## config.mk

```make
export PLATFORM = asap7
export DESIGN_NAME = control_sumador_serie
export DESIGN_NICKNAME = d
export VERILOG_FILES = /design/src/rtl/control_sumador_serie_pkg.sv /design/src/rtl/control_sumador_serie_half_adder.sv /design/src/rtl/control_sumador_serie.sv
export SDC_FILE = /design/constraint.sdc
export NUM_CORES = 1
export LEC_CHECK = 0
export ABC_CLOCK_PERIOD_IN_PS = 320
export BUFFER_PORTS_ARGS = -buffer_cell BUFx2_ASAP7_75t_R
export CORE_ASPECT_RATIO = 1.2
export CORE_MARGIN = 1.2
export CORE_UTILIZATION = 40
export CORNER = WC
export DETAILED_ROUTE_END_ITERATION = 12
export PLACE_DENSITY = 0.62
export SYNTH_ARGS = -nofsm -noshare
export SYNTH_HDL_FRONTEND = slang
export SYNTH_SLANG_ARGS = --single-unit
```

## constraint.sdc

```tcl
# times in ps, capacitances in fF
create_clock -name i_clk -period 320 [get_ports i_clk]
set_input_delay 64 -clock i_clk [delete_from_list [all_inputs] [get_ports i_clk]]
set_output_delay 64 -clock i_clk [all_outputs]
set_load 0.5 [all_outputs]
```

## src/rtl/control_sumador_serie_pkg.sv

```systemverilog
// Shared definitions for the bit-serial adder controller.
//   - ANCHO_DEF    : default operand/sum width
//   - estado_t     : controller states (encoding 2'd3 is illegal and recovers to REPOSO)
//   - ancho_cuenta : width of the bit counter, max(1, clog2(n))
package control_sumador_serie_pkg;

    localparam int unsigned ANCHO_DEF = 8;

    typedef enum logic [1:0] {
        ST_REPOSO  = 2'd0,
        ST_SUMANDO = 2'd1,
        ST_HECHO   = 2'd2
    } estado_t;

    function automatic int unsigned ancho_cuenta(input int unsigned n);
        if (n > 1) begin
            return $clog2(n);
        end
        return 1;
    endfunction

endpackage

```

## src/rtl/control_sumador_serie_half_adder.sv

```systemverilog
// Half adder cell; two of these plus an OR form the serial full-adder.
//   i_a, i_b   : input bits
//   o_suma     : i_a ^ i_b
//   o_acarreo  : i_a & i_b
module half_adder (
    input  logic i_a,
    input  logic i_b,
    output logic o_suma,
    output logic o_acarreo
);

    always_comb begin
        o_suma    = i_a ^ i_b;
        o_acarreo = i_a & i_b;
    end

endmodule

```

## src/rtl/control_sumador_serie.sv

```systemverilog
// Bit-serial adder controller. Accepts two ANCHO-bit operands over a
// valid/ready handshake, adds them LSB-first one bit per clock through a
// single full-adder cell, and presents sum and carry-out over a second
// valid/ready handshake.
//   i_clk, i_rst                 : clock, synchronous active-high reset
//   i_valido / o_listo           : operand handshake
//   i_operando_a, i_operando_b   : operands, sampled only on accept
//   o_valido / i_listo           : result handshake
//   o_suma, o_acarreo            : sum mod 2^ANCHO and carry-out (meaningful while o_valido=1)
module control_sumador_serie
    import control_sumador_serie_pkg::*;
#(
    parameter int unsigned ANCHO = ANCHO_DEF
) (
    input  logic             i_clk,
    input  logic             i_rst,
    input  logic             i_valido,
    output logic             o_listo,
    input  logic [ANCHO-1:0] i_operando_a,
    input  logic [ANCHO-1:0] i_operando_b,
    output logic             o_valido,
    input  logic             i_listo,
    output logic [ANCHO-1:0] o_suma,
    output logic             o_acarreo
);

    localparam int unsigned    CW     = ancho_cuenta(ANCHO);
    localparam logic [CW-1:0]  ULTIMO = CW'(ANCHO - 1);

    estado_t          estado_q, estado_d;
    logic             listo_q, listo_d;
    logic             valido_q, valido_d;
    logic [ANCHO-1:0] a_q, a_d;
    logic [ANCHO-1:0] b_q, b_d;
    logic [ANCHO-1:0] sum_q, sum_d;
    logic             c_q, c_d;
    logic [CW-1:0]    cnt_q, cnt_d;

    // Full-adder cell: first half adder combines the operand bits, second
    // adds the stored carry; either half adder may generate the carry.
    logic p0, g0, s_bit, g1, c_sig;

    half_adder u_ha0 (
        .i_a       (a_q[0]),
        .i_b       (b_q[0]),
        .o_suma    (p0),
        .o_acarreo (g0)
    );

    half_adder u_ha1 (
        .i_a       (p0),
        .i_b       (c_q),
        .o_suma    (s_bit),
        .o_acarreo (g1)
    );

    assign c_sig = g0 | g1;

    always_comb begin
        estado_d = estado_q;
        listo_d  = listo_q;
        valido_d = valido_q;
        a_d      = a_q;
        b_d      = b_q;
        sum_d    = sum_q;
        c_d      = c_q;
        cnt_d    = cnt_q;

        case (estado_q)
            ST_REPOSO: begin
                listo_d  = 1'b1;
                valido_d = 1'b0;
                if (i_valido && listo_q) begin
                    a_d      = i_operando_a;
                    b_d      = i_operando_b;
                    sum_d    = '0;
                    c_d      = 1'b0;
                    cnt_d    = '0;
                    listo_d  = 1'b0;
                    estado_d = ST_SUMANDO;
                end
            end
            ST_SUMANDO: begin
                a_d          = a_q >> 1;
                b_d          = b_q >> 1;
                // New bit enters at the MSB so the LSB-first result ends aligned.
                sum_d        = sum_q >> 1;
                sum_d[ANCHO-1] = s_bit;
                c_d          = c_sig;
                cnt_d        = cnt_q + CW'(1);
                if (cnt_q == ULTIMO) begin
                    valido_d = 1'b1;
                    estado_d = ST_HECHO;
                end
            end
            ST_HECHO: begin
                if (valido_q && i_listo) begin
                    valido_d = 1'b0;
                    listo_d  = 1'b1;
                    estado_d = ST_REPOSO;
                end
            end
            default: begin
                valido_d = 1'b0;
                listo_d  = 1'b1;
                estado_d = ST_REPOSO;
            end
        endcase
    end

    always_ff @(posedge i_clk) begin
        if (i_rst) begin
            estado_q <= ST_REPOSO;
            listo_q  <= 1'b1;
            valido_q <= 1'b0;
            a_q      <= '0;
            b_q      <= '0;
            sum_q    <= '0;
            c_q      <= 1'b0;
            cnt_q    <= '0;
        end else begin
            estado_q <= estado_d;
            listo_q  <= listo_d;
            valido_q <= valido_d;
            a_q      <= a_d;
            b_q      <= b_d;
            sum_q    <= sum_d;
            c_q      <= c_d;
            cnt_q    <= cnt_d;
        end
    end

    assign o_listo   = listo_q;
    assign o_valido  = valido_q;
    assign o_suma    = sum_q;
    assign o_acarreo = c_q;

endmodule

```

# ---- Yosys cells after proc, flatten, opt, wreduce, memory -nomap -nowiden
# Index checks and enable logic that the tools add are counted.
dict set report op_classes {
  add_sub_neg 1
  n_eq_ne 6
  mux 20
  bitwise_logic 6
  n_reduce_logical 8
}
# cell count
set op_table {}
lappend op_table {{$pmux W8 S2} 3}
lappend op_table {{$mux W8} 3}
lappend op_table {{$mux W2} 3}
lappend op_table {{$ne A2 B2 Y1 const B} 3}
lappend op_table {{$pmux W2 S3} 1}
lappend op_table {{$pmux W3 S2} 1}
lappend op_table {{$reduce_and A2 Y1} 3}
lappend op_table {{$mux W1} 5}
lappend op_table {{$pmux W1 S2} 2}
lappend op_table {{$add A3 B1 Y3 const B} 1}
lappend op_table {{$eq A3 B3 Y1 const B} 1}
lappend op_table {{$mux W3} 1}
lappend op_table {{$pmux W1 S3} 1}
lappend op_table {{$reduce_and A3 Y1} 1}
lappend op_table {{$and A1 B1 Y1} 2}
lappend op_table {{$eq A2 B1 Y1 const B} 1}
lappend op_table {{$eq A2 B2 Y1 const B} 1}
lappend op_table {{$logic_and A1 B1 Y1} 2}
lappend op_table {{$logic_not A2 Y1} 1}
lappend op_table {{$reduce_bool A2 Y1} 1}
lappend op_table {{$xor A1 B1 Y1} 2}
lappend op_table {{$not A1 Y1} 1}
lappend op_table {{$or A1 B1 Y1} 1}
dict set report totals {
  reg_bits 32
  in_bits 20
  word_cells 49
}

# ---- Longest topological paths before layout
# Gate-level depths: netlist of the first run.
dict set report depth {
  word_depth 4
  ltp_mapped 5
  mapped_depth_nobuf 4
}

# ---- By module
# Synthesis of the first run repeated with hierarchy kept, for this count alone.
dict set report hier_totals {
  hier_cells 210
  area_unflattened_um2 25.588
}
# mod instances cells_per_inst area_per_inst_um2 seq_area_each_um2
set modules_own_cells {}
lappend modules_own_cells {control_sumador_serie 1 206 25.063 9.331}
lappend modules_own_cells {half_adder 2 2 0.262 0.000}

# ---- Worst setup path after synthesis of the first run
# No wires, ideal clock.
dict set report synth_path {
  path_type {register to register}
  startpoint {register estado_q[0]}
  endpoint {register b_q[0]}
  setup_ps 30.0
  arrival_time_ps 310.8
  required_ps 290.0
  setup_slack_ps -20.7
  path_stages_with_launch 6
  period_less_slack_ps 340.7
  path_cell_list {DFFHQNx1 -> INVx1 -> AND2x2 -> BUFx2 -> OR3x1 -> AND4x2}
}
dict set report synth_via {
  elab_chain_cells 3
}
# element line_no
set synth_lines {}
lappend synth_lines {{from (decl)} control_sumador_serie.sv:30} ;# estado_t estado_q, estado_d;
lappend synth_lines {{from (signal assigned)} control_sumador_serie.sv:122} ;# estado_q <= estado_d;
lappend synth_lines {{$eq A2 B1 Y1 or $logic_not A2 Y1 (tied branches)} control_sumador_serie.sv:69} ;# case (estado_q)
lappend synth_lines {{$reduce_bool A2 Y1 (no line) or $ne A2 B2 Y1 (tied branches)} --}
lappend synth_lines {{$reduce_and A2 Y1 (no line)} --}
lappend synth_lines {{to (signal assigned)} control_sumador_serie.sv:117} ;# b_q <= '0;
lappend synth_lines {{to (signal assigned)} control_sumador_serie.sv:126} ;# b_q <= b_d;
lappend synth_lines {{to (decl)} control_sumador_serie.sv:34} ;# logic [ANCHO-1:0] b_q, b_d;
# Several ways; a longest one is shown, not always the timed one.
# A chain may end at the register's enable or synchronous reset.

# ---- Worst setup path after layout of the first run
dict set report layout_path {
  startpoint {register estado_q[1]}
  endpoint {register a_q[6]}
}
dict set report layout_via {
  elab_chain_cells 3
}
# element line_no
set layout_lines {}
lappend layout_lines {{$eq A2 B1 Y1 or $logic_not A2 Y1 (tied branches)} control_sumador_serie.sv:69}
lappend layout_lines {{$reduce_bool A2 Y1 (no line) or $ne A2 B2 Y1 (tied branches)} --}
lappend layout_lines {{$reduce_and A2 Y1 (no line)} --}
lappend layout_lines {{to (signal assigned)} control_sumador_serie.sv:116} ;# a_q <= '0;
lappend layout_lines {{to (signal assigned)} control_sumador_serie.sv:125} ;# a_q <= a_d;
lappend layout_lines {{to (decl)} control_sumador_serie.sv:33} ;# logic [ANCHO-1:0] a_q, a_d;
# Several ways; a longest one is shown, not always the timed one.

==> results of run 1 <==
==> cells by family after synthesis <==
logic type	count (synthesis)	share of synthesized area [%]
adder cells (fa/ha/maj)	1	0.883
buffers and inverters	51	12.0
AND/OR/NAND/NOR	87	35.1
flip-flops	32	40.4
AO/OA/AOI/OAI	25	11.7
==> registers in the layout, indices dropped and copies added, names as in the netlist <==
signal     cells
estado_q       2
o_suma         8
o_listo        1
a_q            8
b_q            8
cnt_q          3
o_valido       1
o_acarreo      1
==> final cells by class <==
cell class | instances | area [um^2] | share of cell area, %
flip-flops and latches | 32 | 9.33 | 32.5
inverters | 35 | 1.56 | 5.44
repair buffers | 48 | 4.16 | 14.5
well taps | 60 | 1.75 | 6.10
clock buffers | 7 | 0.642 | 2.24
multi-input cells | 114 | 11.3 | 39.2
==> stage by stage <==
step | setup slack (ps) | total power [mW]
2_1_floorplan | -14.8 | 0.143
6_report | 4.01 | 0.205
4_1_cts | 0.110 | 0.204
3_3_place_gp | 5.45 | 0.152
3_5_place_dp | 2.50 | 0.152
5_1_grt | -5.07 | 0.211
==> power by group through the flow <==
stage / registers, mW / clock network, mW / logic [mW]
floorplan: 0.109 / 0 / 0.0343
global placement: 0.109 / 0 / 0.0430
detailed placement: 0.109 / 0 / 0.0430
CTS: 0.105 / 0.0555 / 0.0432
global route: 0.105 / 0.0582 / 0.0478
finish: 0.105 / 0.0547 / 0.0453
==> path summary, 6_finish.rpt <==
check / slack [ps] / from / to
worst max-delay path: 4 / estado_q[1] / a_q[6]
worst min-delay path: 16 / i_rst / estado_q[1]
worst max register to register: 4 / estado_q[1] / a_q[6]
worst min register to register: 94 / a_q[2] / a_q[1]
==> per-layer routing <==
metal / vias up / share of wire (%)
M7: - / 0
M6: 0 / 0
M5: 0 / 2.7
M4: 18 / 6.9
M3: 71 / 46
M2: 932 / 44
M1: 734 / -
==> cell usage in the layout, fill, tap and decap left out, types with 2 or more instances in the layout <==
cell / Yosys / routed
AND2x2: 4 / 3
BUFx2: 12 / 41
AO21x1: 2 / 2
AND4x2: 9 / 10
AND3x1: 17 / 17
BUFx6f: 0 / 7
AND4x1: 6 / 5
OA211x2: 5 / 5
AOI21x1: 4 / 4
NAND2x1: 14 / 13
BUFx4f: 0 / 2
BUFx3: 4 / 4
INVx1: 34 / 33
INVx2: 1 / 2
OR3x1: 32 / 32
DFFHQNx1: 32 / 32
AO32x1: 3 / 3
OA21x2: 10 / 10
==> critical path: cells and delay by family (launching register included) <==
kind / cells / cell delay (ps)
buf+inv: 2 / 59
flops: 1 / 108
simple gates: 3 / 140
==> repair_timing <==
item | in CTS | in global routing
pin swaps | 0 | 9
gates resized for setup | 0 | 11
cloned | 0 | 3
hold endpoints to repair | 0 | 0
setup buffers | 1 | 1
hold buffers | 0 | 0
setup endpoints to repair | 10 | 13
==> impl_metrics.csv, run 1 <==
group,metric,value,unit
drt,wl_m4,31,um
pwr,p_switching,54.4,uW
setup_path,crit_path_start_kind,"register",
setup_path,critPathMaxStageDelay,108,ps
sta,finalCritPeriodShare,98.7,%
setup_path,rr_worst_depth,5,
logic_synthesis,yosys_warnings,1,
pwr,peakVddDrop,0.00174,V
clocking,cts.sinks,32,
logic_synthesis,netlist.area_leader.share,40.4,%
drt,drt_iter0_drc,41,
place,numPortBuffers,30,
pwr,combPwrFrac,22.1,%
floorplanning,die_y,10.7,um
sta,slew_headroom,78.3,%
sta,max_freq,3160,MHz
sta,tightest_slew,69.4,ps
setup_path,path_class,"reg2reg",
min_path,hold_class,"in2reg",
sta,hold_slack,15.5,ps
drt,ant_nets,0,
place,gp_congestion,0.502,
clocking,numCtsBuffers,5,
logic_synthesis,synth_area,23.1,um^2
pwr,clkPwrFrac,26.7,%
global_routing,grt_pass1_vias,1629,
layout,final_area,28.7,um^2
sta,tns,0,ps
floorplanning,initial_core_util,41.6,%
run_status,status,"finished, final reports clean",
global_routing,grt-busiest-layer,"M2",
clocking,clockRootBuffer,"BUFx2",
layout,area_delta_synth_final,24.1,%
layout,drive_above_1_share,38.6,%
logic_synthesis,synth_fp_nets,217,
global_routing,grt_use_m4,2.31,%
place,postPlaceCellArea,27.3,um^2
pwr,cellLeakagePower,351,nW
clocking,cts_tree,"built",
layout,fillCellCount,314,
layout,layout.cells.non_filler,296,
drt,vias_per_cell,5.93,
logic_synthesis,ys_ff_latch,32,
drt,wirelength,448,um
logic_synthesis,synth_cell_types,23,
global_routing,m3_usage,10.6,%
global_routing,grtUsagem2,11.6,%
setup_path,cp_cell_sequence,"INVx2 -> OR3x2 -> BUFx6f -> OR3x1 -> AND4x2",
logic_synthesis,yosysTopAreaCell,"DFFHQNx1",
setup_path,slowest_stage,"DFFHQNx1",
floorplanning,coreArea,55.5,um^2
logic_synthesis,synth_flop_cell,"DFFHQNx1",
drt,drc,0,
floorplanning,core.rowCount,30,
floorplanning,ioPinCount,31,
drt,drt-pass1-iter-count,3,
clocking,clock_path_buffers,2,
setup_path,end_kind,"register",
sta,rsz0062_at_grt,"true",
drt,wl_m3,208,um
logic_synthesis,syn_inst,196,
sta,period_needed,316,ps
drt,vias,1755,
floorplanning,dieWidth,9.34,um
clocking,clk_latency,75,ps
min_path,holdPathStages,2,
pwr,swShare,26.5,%
place,hpwl,311,um
global_routing,grt_pass1_wl,694,um
layout,antennaDiodeCount,0,
setup_path,path_max_fanout,7,
place,dp.cells,284,
pwr,seqPwrFrac,51.3,%
logic_synthesis,synth_commonest_cells,"INVx1, DFFHQNx1, OR3x1",
sta,hold_violations,0,
clocking,clk_pin_slew,47,ps
layout,utilization,51.7,%
logic_synthesis,synth_area_leaders,"DFFHQNx1, OR3x1, AND3x1",
global_routing,grt-ovfl-total,0,
job,max-cap-violations,0,
setup_path,worstPathArrival,386,ps
floorplanning,dieArea,100,um^2
pwr,internal_power,150,uW
global_routing,grtUsageTotal,5.37,%
sta,slew_viol_final,0,
drt,avgRoutedWirePerCell,1.51,um
sta,setup_viol,0,
layout,nets,257,
logic_synthesis,synth_most_common_cell,"INVx1",
logic_synthesis,ys_seq_area_share,40.4,%
clocking,h-tree-depth,2,
setup_path,worstPathRequired,390,ps
global_routing,grt_max_degree,19,
drt,m2_length,195,um
pwr,pwr_density_cell,7150,nW/um^2
logic_synthesis,synthArstFlopShare,0,%
sta,skew,8.31,ps
logic_synthesis,synth.avg_cell_area,0.118,um^2
Note: power is estimated with default switching activity, not from simulation.
==> inputs of run 2 (changes only) <==
- ABC_AREA: default -> 1
- PLACE_DENSITY: 0.62 -> 0.61
==> impl_metrics.csv, run 2 <==
group,metric,value,unit
logic_synthesis,synth_area,29.5,um^2
logic_synthesis,synth_most_common_cell,"OAI21x1",
sta,rsz0062_at_grt,"false",
clocking,numCtsBuffers,5,
place,numPortBuffers,30,
sta,layout_setup_ws,9.17,ps
logic_synthesis,synth_flop_cell,"DFFHQNx1",
clocking,cts_tree,"built",
clocking,cts.sinks,32,
floorplanning,dieArea,121,um^2
min_path,hp-start,"i_operando_a[7]",
setup_path,end_kind,"register",
layout,antennaDiodeCount,0,
logic_synthesis,synth_commonest_cells,"OAI21x1, DFFHQNx1, INVx1",
sta,max_freq,3220,MHz
logic_synthesis,synth.avg_cell_area,0.136,um^2
clocking,clk_latency,79,ps
sta,hold_violations,0,
floorplanning,initial_core_util,41.3,%
logic_synthesis,yosysTopAreaCell,"DFFHQNx1",
pwr,peakVddDrop,0.00198,V
place,gp_congestion,0.515,
setup_path,r2r-end,"a_q[1]",
drt,drt-pass1-iter-count,2,
sta,tns,0,ps
drt,drt_iter0_drc,26,
floorplanning,core.rowCount,34,
clocking,clk_pin_slew,56,ps
setup_path,worstPathRequired,395,ps
clocking,cts_setup_buffers,0,
min_path,holdPathStages,3,
layout,area_delta_synth_final,15.4,%
layout,drive_above_1_share,39.8,%
sta,slew_viol_final,0,
sta,skew,8.65,ps
global_routing,grt-ovfl-total,0,
clocking,post_cts_resized,0,
global_routing,grt_max_degree,18,
layout,layout.cells.non_filler,322,
clocking,clockRootBuffer,"BUFx2",
layout,utilization,47.7,%
place,hpwl,350,um
global_routing,grtUsageTotal,5.22,%
floorplanning,dieWidth,10.2,um
sta,finalCritPeriodShare,97.1,%
logic_synthesis,synth_area_leaders,"DFFHQNx1, OAI21x1, NOR2x2",
place,place_ws,13.7,ps
floorplanning,ioPinCount,31,
setup_path,rr_worst_depth,6,
logic_synthesis,ys_ff_latch,32,
floorplanning,coreArea,71.4,um^2
clocking,h-tree-depth,2,
min_path,min_to,"a_q[7]",
clocking,hold_buffers,0,
setup_path,path_class,"reg2reg",
place,dp.cells,314,
layout,final_cell_mix,"OAI21x1, BUFx2, DFFHQNx1",
layout,nets,274,
setup_path,regToRegStartpoint,"estado_q[0]",
logic_synthesis,syn_inst,217,
pwr,cellLeakagePower,389,nW
drt,wirelength,451,um
logic_synthesis,synthArstFlopShare,0,%
job,max-cap-violations,0,
logic_synthesis,ys_seq_area_share,31.7,%
logic_synthesis,synth_fp_nets,238,
drt,avgRoutedWirePerCell,1.40,um
logic_synthesis,netlist.area_leader.share,31.7,%
floorplanning,die_y,11.8,um
drt,ant_nets,0,
pwr,pwr_density_cell,7660,nW/um^2
drt,drc,0,
drt,vias_per_cell,5.36,
setup_path,path_max_fanout,12,
layout,layout_commonest_cell,"OAI21x1",
logic_synthesis,yosys_warnings,1,
clocking,clock_path_buffers,2,
sta,tightest_slew,159,ps
setup_path,crit_path_start_kind,"register",
sta,period_needed,311,ps
setup_path,worstPathArrival,386,ps
logic_synthesis,synth_cell_types,26,
sta,setup_viol,0,
sta,slew_headroom,50.2,%
drt,vias,1726,
global_routing,grt_pass1_wl,798,um
min_path,hold_class,"in2reg",
run_status,status,"finished, final reports clean",
global_routing,grt_pass1_vias,1822,
setup_path,rrSetupSlack,9,ps
## run 2: cell count changes after synthesis, sizes merged, moves of 2 or more
cell,previous run,this run
AOI21,4,17
AND3,18,0
AO32,3,0
OA211,5,0
NAND3,0,3
NOR2,1,33
OA21,10,1
BUF,16,13
NAND2,14,29
OAI21,1,46
OR3,33,2
AND2,4,2
AND4,15,0
## run 2: power by group
part | switching (mW) | internal [mW] | leakage, nW | total [mW]
Clock | 0.0347 | 0.0483 | 19.9 | 0.0829
Sequential | 0.00560 | 0.103 | 87.2 | 0.108
Combinational | 0.0428 | 0.0262 | 282 | 0.0693
Total | 0.0831 | 0.177 | 389 | 0.261
## run 2: cell type report
| cell class | count | area (um^2) |
|---|---|---|
| fillers | 418 | 37.4 |
| multi-input cells | 136 | 16.1 |
| flip-flops and latches | 32 | 9.35 |
| repair buffers | 42 | 3.57 |
| well taps | 68 | 1.98 |
| inverters | 36 | 1.95 |
| clock buffers | 7 | 1.01 |
| clock inverters | 1 | 0.0729 |
## run 2: routing by layer
metal  GRT usage, %  wire length [um]  vias up
M1                -                 -      741
M2             9.98               163      910
M3             11.1               235       52
M4             1.96                26       23
M5             2.30                26        0
M6                0                 0        0
M7                0                 0        -
## run 2: logic make-up after synthesis
family / after synthesis / share of synthesized area, %
XOR/XNOR: 1 / 0.544
buffers and inverters: 49 / 13.8
adder cells (fa/ha/maj): 1 / 0.693
AO/OA/AOI/OAI: 65 / 25.6
AND/OR/NAND/NOR: 69 / 27.8
flip-flops: 32 / 31.7
## run 2: worst max path at each step
stage	slack (ps)	from	to
after global routing	0.1	estado_q[0]	a_q[1]
after global placement	15	estado_q[0]	b_q[0]
after floorplan	14	o_listo	o_listo
after CTS	5	estado_q[0]	a_q[1]
after detailed placement	14	estado_q[1]	b_q[2]
final	9	estado_q[0]	a_q[1]
## run 2: through the flow
step | instance area, um^2 | hold slack [ps] | power (mW)
floorplan | 29.5 | 84.2 | 0.177
finish | 34.0 | 23.1 | 0.261
global route | 34.0 | 20.6 | 0.269
detailed placement | 32.8 | 103 | 0.182
CTS | 33.9 | 21.8 | 0.262
global placement | 32.8 | 103 | 0.182
## run 2: critical path, cell delays in order, from the launching register on
cell and delay, ps:
DFFHQNx2 126, BUFx6f 47, BUFx6f 39, OAI21x1 28, OAI21x1 22, NOR2x1 25
NOR2x2 19
